### src/rtl/bcd_rtc_counter.sv
// rtl/bcd_rtc_counter.sv - BCD real-time clock counter with prescaler, set mode and optional alarm
//
// Purpose: divides clk by CLK_DIV into one-second ticks and keeps HH:MM:SS in
// packed BCD, in 24-hour (H24=1) or 12-hour with pm flag (H24=0) form.
// With run=0 the prescaler is held at 0 and inc steps the field picked by
// set_sel, with wrap and no carry.
// Optional feature: define BCD_RTC_ALARM_EN to build the HH:MM (+pm) alarm.
//
// Ports:
//   clk        system clock, rising edge
//   rst        synchronous active-high reset
//   run        1 = count time, 0 = set mode
//   set_sel    field for set mode: 0 sec, 1 min, 2 hour, 3 none
//   inc        increment request for the selected field (set mode only)
//   alarm_wr   load alarm_bcd / alarm_pm into the alarm register
//   alarm_bcd  alarm {HH,MM} packed BCD
//   alarm_pm   alarm pm flag (12-hour mode only)
//   time_bcd   {HH,MM,SS} packed BCD
//   pm         pm flag, 0 in 24-hour mode
//   sec_pulse  one-cycle strobe with each tick-advanced time_bcd
//   alarm_hit  one-cycle strobe when a tick reaches HH:MM:00 equal to the alarm

module bcd_rtc_counter #(
   parameter int unsigned CLK_DIV = 100_000_000,
   parameter bit          H24     = 1'b1
) (
   input  logic        clk,
   input  logic        rst,
   input  logic        run,
   input  logic [1:0]  set_sel,
   input  logic        inc,
   input  logic        alarm_wr,
   input  logic [15:0] alarm_bcd,
   input  logic        alarm_pm,
   output logic [23:0] time_bcd,
   output logic        pm,
   output logic        sec_pulse,
   output logic        alarm_hit
);

   localparam logic [31:0] PRESC_LAST = 32'(CLK_DIV - 1);

   logic [31:0] presc;
   logic        tick;
   logic [7:0]  sec, min, hr;
   logic [7:0]  sec_n, min_n, hr_n;
   logic        pm_n;

   // 00..59 BCD increment with wrap
   function automatic logic [7:0] inc_sixty(input logic [7:0] v);
      if (v[3:0] == 4'd9) begin
         if (v[7:4] == 4'd5) return 8'h00;
         return {v[7:4] + 4'd1, 4'd0};
      end
      return {v[7:4], v[3:0] + 4'd1};
   endfunction

   // 00..23 or 01..12 BCD increment with wrap
   function automatic logic [7:0] inc_hour(input logic [7:0] v);
      if (H24) begin
         if (v == 8'h23) return 8'h00;
      end else begin
         if (v == 8'h12) return 8'h01;
      end
      if (v[3:0] == 4'd9) return {v[7:4] + 4'd1, 4'd0};
      return {v[7:4], v[3:0] + 4'd1};
   endfunction

   assign tick     = run && (presc == PRESC_LAST);
   assign time_bcd = {hr, min, sec};

   // Next time value: a tick ripples carries through all fields in one cycle,
   // a set-mode edit touches only the selected field.
   always_comb begin
      sec_n = sec;
      min_n = min;
      hr_n  = hr;
      pm_n  = pm;
      if (tick) begin
         sec_n = inc_sixty(sec);
         if (sec == 8'h59) begin
            min_n = inc_sixty(min);
            if (min == 8'h59) begin
               hr_n = inc_hour(hr);
               if (!H24 && hr == 8'h11) pm_n = ~pm;
            end
         end
      end else if (!run && inc) begin
         case (set_sel)
            2'd0: sec_n = inc_sixty(sec);
            2'd1: min_n = inc_sixty(min);
            2'd2: begin
               hr_n = inc_hour(hr);
               if (!H24 && hr == 8'h11) pm_n = ~pm;
            end
            default: ;
         endcase
      end
   end

   always_ff @(posedge clk) begin
      if (rst) begin
         presc     <= '0;
         sec       <= 8'h00;
         min       <= 8'h00;
         hr        <= H24 ? 8'h00 : 8'h12;
         pm        <= 1'b0;
         sec_pulse <= 1'b0;
      end else begin
         presc     <= (run && !tick) ? presc + 32'd1 : 32'd0;
         sec       <= sec_n;
         min       <= min_n;
         hr        <= hr_n;
         pm        <= pm_n;
         sec_pulse <= tick;
      end
   end

`ifdef BCD_RTC_ALARM_EN
   logic [15:0] alarm_reg;
   logic        alarm_pm_reg;
   logic        alarm_match;

   // Compared against the stored value, so a same-cycle alarm_wr takes
   // effect only from the next tick on.
   assign alarm_match = ({hr_n, min_n} == alarm_reg) && (sec_n == 8'h00) &&
                        (H24 || (pm_n == alarm_pm_reg));

   always_ff @(posedge clk) begin
      if (rst) begin
         alarm_reg    <= 16'h0000;
         alarm_pm_reg <= 1'b0;
         alarm_hit    <= 1'b0;
      end else begin
         alarm_hit <= tick && alarm_match;
         if (alarm_wr) begin
            alarm_reg    <= alarm_bcd;
            alarm_pm_reg <= alarm_pm;
         end
      end
   end
`else
   logic unused_alarm;
   assign unused_alarm = ^{alarm_wr, alarm_bcd, alarm_pm};
   assign alarm_hit    = 1'b0;
`endif

endmodule

### config.mk
export PLATFORM = asap7
export DESIGN_NAME = bcd_rtc_counter
export DESIGN_NICKNAME = d
export VERILOG_FILES = /design/src/rtl/bcd_rtc_counter.sv
export SDC_FILE = /design/constraint.sdc
export NUM_CORES = 1
export LEC_CHECK = 0
export BUFFER_PORTS_ARGS = -buffer_cell BUFx2_ASAP7_75t_R
export CAP_MARGIN = 0
export CORE_MARGIN = 1.5
export CORE_UTILIZATION = 41
export CORNER = BC
export CTS_CLUSTER_DIAMETER = 25
export DETAILED_ROUTE_END_ITERATION = 7
export MAX_ROUTING_LAYER = M5
export SKIP_LAST_GASP = 1
export SYNTH_ARGS = -nofsm -noshare
export SYNTH_HDL_FRONTEND = slang
export SYNTH_SLANG_ARGS = --single-unit
export TNS_END_PERCENT = 30
### constraint.sdc
# times in ps, capacitances in fF
create_clock -name clk -period 240 [get_ports clk]
set_input_delay 36 -clock clk [delete_from_list [all_inputs] [get_ports clk]]
set_output_delay 36 -clock clk [all_outputs]
set_load 3 [all_outputs]
; ---- Yosys cells after proc, flatten, opt, wreduce, memory -nomap -nowiden
; Index checks and enable logic that the tools add are counted.
[word_totals]
out_inout_bits = 27
wordCells = 124
regBits = 57
in_bits = 24
[classes]
reduce_logical = 20
n_eq_ne = 16
addsub = 7
n_bitwise = 1
n_mux = 72
[op_table]
columns = cell, count
row1 = 8-bit two-way mux, 32
row2 = 1-bit two-way mux, 40
row3 = 32-bit by 1-bit adder with 32-bit output (second input constant), 1
row4 = 32-bit by 27-bit equality test with 1-bit output (second input constant), 1
row5 = 4-bit by 1-bit adder with 4-bit output (second input constant), 6
row6 = 8-bit by 7-bit equality test with 1-bit output (second input constant), 2
row7 = 4-bit equality test (second input constant), 3
row8 = 2-bit nonzero test, 6
row9 = 4-bit by 3-bit equality test with 1-bit output (second input constant), 2
row10 = 8-bit by 6-bit equality test with 1-bit output (second input constant), 1
row11 = 2-bit by 1-bit != test with 1-bit output (second input constant), 4
row12 = 4-bit AND reduction, 2
row13 = 6-bit AND reduction, 1
row14 = 5-bit AND reduction, 1
row15 = 1-bit logical AND, 3
row16 = 3-bit by 1-bit != test with 1-bit output (second input constant), 1
row17 = 3-bit AND reduction, 1
row18 = 3-bit nonzero test, 1
row19 = 2-bit by 1-bit equality test with 1-bit output (second input constant), 1
row20 = 2-bit equality test (second input constant), 1
row21 = 1-bit zero test, 2
row22 = 2-bit zero test, 1
row23 = 2-bit AND reduction, 1
row24 = 2-bit OR reduction, 1
row25 = 1-bit inverter, 1

; ---- Logic depth before layout (Yosys ltp)
; Gate-level depths: netlist of run 1.
[logic_depth]
depth_word = 14
ltp_mapped = 9
depth_no_buf = 7

; ---- Least setup slack after synthesis of run 1
; No wires, ideal clock.
[synth_path]
path_kind = register -> register
startpoint = reg presc[0]
endpoint = reg presc[31]
stages_incl_launch_ff = 10
period_less_slack_ps = 278.0
path_buffers = 2
t_required_ps = 225.1
slack_ps = -38.0
setup_time_ps = 14.9
t_arrival_ps = 263.1
cell_sequence = DFFHQNx1 > OR5x2 > OR4x1 > BUFx6f > OR4x1 > BUFx6f > OR5x1 > NOR2x1 > XNOR2x1 > AND2x4
[synth_via]
elab_chain_len = 6
elab_cells_between_ends = 7
classes_between = 1 x add/sub / 1 x eq/ne / 1 x bitwise / 4 x reduce/logical
[synth_rtl]
columns = item, line_no
row1 = start: declaration, 43  ; logic [31:0] presc;
row2 = start signal: assignment, 110  ; presc <= (run && !tick) ? presc + 32'd1 : 32'd0;
row3 = branches (longest 6 deep; another with 32-bit by 1-bit adder with 32-bit output), n/a
; Several ways; the timed one is not identified.
; A chain may end at the register's enable or synchronous reset.

; ---- Worst setup path after layout of run 1
; Same ends and word-level chain as after synthesis.

==> results of run 1 <==
## routing by layer
layer	vias to the layer above	share of wire, %
M6	0	0
M7	-	0
M5	0	3.3
M4	27	6.0
M1	1294	-
M3	96	46
M2	1644	44
## synthesized netlist by cell type (2+ instances only)
cell,count
DFFHQNx1,57
AND3x1,36
INVx1,35
NAND2x1,26
AND4x1,14
OAI21x1,14
OA21x2,13
OR3x1,13
OR4x1,12
BUFx2,11
AND2x2,10
NOR2x1,10
AND5x1,8
AOI21x1,8
OR3x4,7
XNOR2x2,7
AO21x1,6
OR2x2,6
OR2x4,5
OA211x2,4
OR3x2,3
XOR2x2,3
AO32x1,2
AOI211x1,2
BUFx6f,2
NOR3x1,2
OAI22x1,2
OR4x2,2
OR5x1,2
## layout make-up
class / count / area [µm²] / area share (%)
Clock inverter: 1 / 0.07290 / 0.1397
Tie cell: 2 / 0.08748 / 0.1677
Sequential cell: 57 / 16.62 / 31.86
Multi-Input combinational cell: 221 / 23.24 / 44.55
Clock buffer: 15 / 2.143 / 4.108
Tap cell: 74 / 2.158 / 4.136
Inverter: 35 / 1.531 / 2.935
Timing Repair Buffer: 76 / 6.313 / 12.10
## registers in the layout (all words and copies together), names as in the netlist
register,count
sec,8
sec_pulse,1
presc,32
hr,8
min,8
## through the flow
step | hold slack [ps] | total power [mW] | cells | cell area (µm²)
2_1_floorplan | 35.55 | 0.3947 | 329 | 42.68
5_1_grt | 5.792 | 0.7769 | 481 | 52.17
6_report | 8.223 | 0.7579 | 481 | 52.17
4_1_cts | 1.793 | 0.7623 | 476 | 51.74
3_3_place_gp | 40.83 | 0.4031 | 459 | 49.32
3_5_place_dp | 41.30 | 0.4032 | 459 | 49.32
## timing repair
item	CTS	global route
pin swaps	10	9
hold buffers	0	1
hold endpoints to repair	0	1
setup buffers	2	4
cloned	0	0
setup endpoints to repair	11	27
resized for setup	2	0
## power by group through the flow
stage	logic, mW	clock network, mW	registers [mW]
5_1_grt	0.0321	0.387	0.358
2_1_floorplan	0.0213	0	0.373
3_5_place_dp	0.0303	0	0.373
3_3_place_gp	0.0303	0	0.373
4_1_cts	0.0302	0.374	0.358
6_report	0.0303	0.370	0.358
## worst reg2reg max path, stage delays in order, from the launching register on
cell and delay (ps):
DFFHQNx1 41, OR5x2 43, OR4x1 32, OR4x1 38, OR5x1 36, NOR2x1 15, XNOR2x1 18, AND2x4 16
## worst min path at each step
stage	slack [ps]	depth (start not counted)	end	from
6_report	8	2	sec[5]	rst
5_1_grt	6	2	hr[1]	rst
4_1_cts	2	2	presc[7]	run
3_5_place_dp	41	1	hr[7]	hr[7]
3_3_place_gp	41	1	hr[7]	hr[7]
2_1_floorplan	36	1	presc[7]	run
## logic make-up (layout without fill, tap and decap cells)
| group | after synthesis | count (layout) | synth area share, % |
|---|---|---|---|
| AND/OR/NAND/NOR | 159 | 159 | 36.50 |
| XOR/XNOR | 11 | 11 | 4.197 |
| buffers and inverters | 49 | 127 | 6.398 |
| flip-flops | 57 | 57 | 39.22 |
| other | 1 | 2 | 0.1032 |
| AO/OA/AOI/OAI | 51 | 51 | 13.59 |
==> metrics.txt, run 1 <==
Bufs on Longest Clock Path=2; kind of cell adding the most delay to the critical path=simple AND/OR/NAND/NOR gates; Avg Cell Area, Syn=0.1292 µm²; Final Hold Vio Count=0; worst endpoint data arrival time=282 ps; commonest non-fill, non-tap cell in the layout=DFFHQNx1; biggest cell delay along the critical path=43 ps; input/output buffers=30; WL M2=about 340 µm; critical path depth=7; M4 WL=roughly 46 µm; setup slack, reg-to-reg=-4 ps; NetSw=160.0 µW; Detailed Route Iter0 Violations=37; Critical Path RT=279 ps; DR pass1 iterations=3; vias in the first global route=2920; Slew HR=83.64%; end-of-flow core utilization=51.44%; total grt overflow=0; Detailed Route WL=~760 µm; Setup Viol. Count Final=7; outcome=finished with violations; worst setup path start=presc[0]; Worst Tran Pin Value=52.36 ps; most frequent cells in the layout=DFFHQNx1, BUFx3, BUFx2; clk sink count=57; pre-CTS WS=-8.663 ps; CTS clk-pin slew, worst paths=24 ps; Max IR drop VDD=6.088 mV; Int Power=597.8 µW; Pwr per Cell Area=14530 nW/µm²; Critical Path End Type=flop; Tightest Hold Check Type=in2reg; share of cells above drive strength 1=38.82%; clock latency on the worst-skew pair=47 ps; Root Driver=BUFx2; DR vias/cell=roughly 6.4; I/O pin count=51; final max-slew violation count=0; Worst path slowest cell=OR5x2; Die Area=173.4 µm²; Critical Path Fanout Max=4; CP endpoint=presc[31]; post-synth top area share=39.22%; final worst path period share=101.5%; Setup TNS=-17.22 ps; worst-path cell chain=OR5x2 > OR4x1 > OR4x1 > OR5x1 > NOR2x1 > XNOR2x1 > AND2x4; via count=3061; reg2reg end=presc[31]; maximum number of pins on one net before global-route repair=23; Filler cells=558; Core ar.=101.4 µm²; power share of the sequential group=47.2%; Distinct cells, synth=35; Ant. Diodes=0; CP Class=reg2reg; row cnt=37; Die X-Extent=roughly 13 µm; sequential element share of the synthesized area=between 30% and 40%; H-tree depth=3; Max Fclk=4103 MHz; buffers and inverters on the worst path=0; hpwl dp=565.5 µm; CP Launch Type=flop; routability cong.=0.5394; cts bufs inserted=9; DR WL/cell=between 1.5 and 2 µm; Worst Skew=4.046 ps; Synthesis Warnings=1; reg-to-reg startpoint=presc[0]; M3 Resource Use GR=10.43%; Mapped Area=between 40 and 50 µm²; power share of the combinational group=4.0%; area delta synth->final=23.08%; M4 GRT Util=2.521%; fin crit period=243.7 ps; post-route ant nets=0; Reg2Reg Depth=7; clock share of power=48.8%; most used cell, CP=OR4x1; nets@finish=426; Die Y=13.17 µm; asr flop ratio synth=0%; first-pass GRT wire length=1.321 mm; GRT busiest layer=M2; FF+latch count, synth=57; Total GRT Usage=7.369%; CTS tree=built; Starting Density=roughly two fifths; RSZ-0062 raised after global routing=true; drc violations=0; Yosys top cell by area=DFFHQNx1; cell count after synthesis=328; top cells by area, synth=DFFHQNx1, AND3x1, NAND2x1; Max Cap Violations=0; leakage power=roughly 38 nW; failing checks=setup timing; M3 Wirelength=354 µm; Final WS setup=-3.696 ps; Top FF cell, synth=DFFHQNx1; sw frac=21.12%; M2 usage=12.84%
Power figures use the tool's default switching activity.
==> run 2, diff against run 1 <==
--- a/config.mk
+++ b/config.mk
@@ -5,6 +5,7 @@
 export SDC_FILE = /design/constraint.sdc
 export NUM_CORES = 1
 export LEC_CHECK = 0
+export ABC_AREA = 1
 export BUFFER_PORTS_ARGS = -buffer_cell BUFx2_ASAP7_75t_R
 export CAP_MARGIN = 0
 export CORE_MARGIN = 1.5
==> run 2 against run 1 <==
  * The run now ends clean
  * Die area increased by 15%
  * Sequential cell count unchanged
  * Hold slack improved by 12 ps
  * Global-route usage about the same
  * Combinational power increased by 22%
  * Largest cell class unchanged
  * Critical path depth increased by 4
  * Power decreased by 4.7%
  * Wire length increased by 13%
  * Synthesized cell count increased by 27%
==> metrics.txt, run 2 <==
most frequent cells in the layout=NAND2x1, INVx1, DFFHQNx1; row cnt=40; Avg Cell Area, Syn=0.1216 µm²; Detailed Route Iter0 Violations=42; input/output buffers=30; worst setup path start=presc[0]; Detailed Route WL=863 µm; Largest Register=presc; Critical Path End Type=flop; PostCTS Resize Cnt=0; Final WS setup=between 10 and 15 ps; CP Class=reg2reg; Max IR drop VDD=a little under 7 mV; sequential element share of the synthesized area=32.78%; compound-cell area share of the yosys netlist=between 10% and 20%; CTS tree=built; Mapped Area=50.71 µm²; Starting Density=approximately 42%; drc violations=0; CP Launch Type=flop; Worst Tran Pin Value=65.92 ps; most used cell, CP=NAND2x2; hpwl dp=679.8 µm; xor/xnor cell area share of the yosys netlist=4.457%; DR pass1 iterations=2; Die Y=14.12 µm; Simple-Gate Fraction of Synth Area=41.35%; Reg2Reg Depth=11; commonest non-fill, non-tap cell in the layout=NAND2x1; setup slack, reg-to-reg=13 ps; worst-path cell chain=NOR2x2 > NAND2x2 > NOR2x2 > INVx3 > NOR2x2 > NAND2x2 > NAND2x2 > NAND2x2 > BUFx3 > AOI21x1 > AOI211x1; Core ar.=119.6 µm²; reg-to-reg startpoint=presc[0]; top cells by area, synth=DFFHQNx1, NAND2x1, AOI21x1; Bufs on Longest Clock Path=2; Worst Skew=2.754 ps; biggest cell delay along the critical path=a little under 50 ps; DR vias/cell=approximately 6.1; post-route ant nets=0; pre-CTS WS=11.47 ps; DP Area=56.89 µm²; RSZ-0062 raised after global routing=false; clk sink count=57; vias in the first global route=3250; maximum number of pins on one net before global-route repair=22; Die X-Extent=between 10 and 15 µm; largest family of logic cells by synthesized area=simple AND/OR/NAND/NOR gates; share of cells above drive strength 1=29.17%; Post-synth top cells=NAND2x1, INVx1, DFFHQNx1; I/O pin count=51; routability cong.=0.5201; Design Area, Final=58.87 µm²; kind of cell adding the most delay to the critical path=simple AND/OR/NAND/NOR gates; Synthesis Warnings=1; Pwr per Cell Area=around 12000 nW/µm²; Critical Path Fanout Max=5; leakage power=37.62 nW; first-pass GRT wire length=1.454 mm; final max-slew violation count=0; reg2reg end=sec[5]; Root Driver=BUFx4; cell count after synthesis=417; post-synth top area share=between 30% and 40%; Max Cap Violations=0; Tightest Hold Check Type=in2reg; Final Hold Vio Count=0; clock latency on the worst-skew pair=46 ps; Yosys top cell by area=DFFHQNx1; critical path depth=11; postcts setup bufs=0; count leader, synth=NAND2x1; area delta synth->final=16.10%; via count=3395; outcome=complete, no violations; H-tree depth=3; Setup TNS=0 ps; Ant. Diodes=0; asr flop ratio synth=0%; Top FF cell, synth=DFFHQNx1; total grt overflow=0; CP endpoint=sec[5]; Distinct cells, synth=38; Total GRT Usage=7.385%; fin crit period=227.5 ps; Slew HR=79.40%; DR WL/cell=around 1.5 µm; max reg flops=32; Max Fclk=4396 MHz; Setup Viol. Count Final=0; FF+latch count, synth=57; adder-cell share of the synthesized area=0%; nets@finish=499; worst endpoint data arrival time=between 200 and 300 ps; buffers and inverters on the worst path=2; Die Area=199.4 µm²; Critical Path RT=274 ps; CTS clk-pin slew, worst paths=roughly 15 ps; cts bufs inserted=9; Worst path slowest cell=DFFHQNx1; Filler cells=between 600 and 700; Post-CTS Hold Fix Bufs=0; final worst path period share=94.77%
[run 2: cell types whose count changed after synthesis, sizes merged, moves of 10 or more]
cell	before	now
AOI21	8	30
OR2	12	2
INV	35	69
NOR2	10	49
OR3	23	4
XOR2	3	13
NAND2	26	72
NAND3	0	11
AND4	14	3
[run 2: worst min path at each step]
stage	startpoint	end	slack (ps)	cells past startpoint
detailed placement	presc[29]	presc[29]	39	1
global placement	presc[29]	presc[29]	39	1
floorplan	presc[29]	presc[29]	38	1
finish	rst	sec[2]	20	4
global route	rst	sec[2]	20	4
CTS	rst	sec[2]	19	4
[run 2: area by class of cell]
class,instances,area [µm²],share of cell area [%]
multi-input cells,279,30.01,50.97
well taps,80,2.333,3.962
repair buffers,57,4.724,8.024
flip-flops and latches,57,16.62,28.23
clock buffers,16,1.925,3.269
inverters,69,3.178,5.399
tie cells,2,0.08748,0.1486
[run 2: worst reg2reg max path, stage by stage (launching register included)]
cell and delay (ps):
DFFHQNx1 48, NOR2x2 17, NAND2x2 17, NOR2x2 20
INVx3 12, NOR2x2 14, NAND2x2 16, NAND2x2 15
NAND2x2 16, BUFx3 20, AOI21x1 9, AOI211x1 12
[run 2: routing by layer]
layer / routed length (µm) / share of wire, % / track usage [%] / vias to the layer above
M3: 415 / 48 / 10.94 / 118
M2: 357 / 41 / 12.52 / 1801
M1: - / - / - / 1448
M5: 27 / 3.1 / 1.893 / 0
M4: 63 / 7.3 / 2.385 / 28
M6: 0 / 0 / - / 0
M7: 0 / 0 / - / -
[run 2: power by group]
group	internal, mW	switching (mW)
combinational	0.0134	0.0236
sequential	0.359	0.00199
clock	0.190	0.134
total	0.562	0.160
[run 2: metrics by stage]
step           total power, mW  hold slack [ps]  utilization [%]  cells
2_1_floorplan           0.4043            37.97                -    418
3_5_place_dp            0.4108            39.49            47.59    544
6_report                0.7223            20.45            49.24    560
5_1_grt                 0.7411            20.37            49.24    560
3_3_place_gp            0.4106            39.16            47.59    544
4_1_cts                 0.7294            19.49            49.20    560
[run 2: cell families after synthesis]
logic type                after synthesis
and+or+nand+nor                       206
buffers and inverters                  80
AOI/OAI and AO/OA                      59
DFF                                    57
xor gates and xnor gates               14
other                                   1
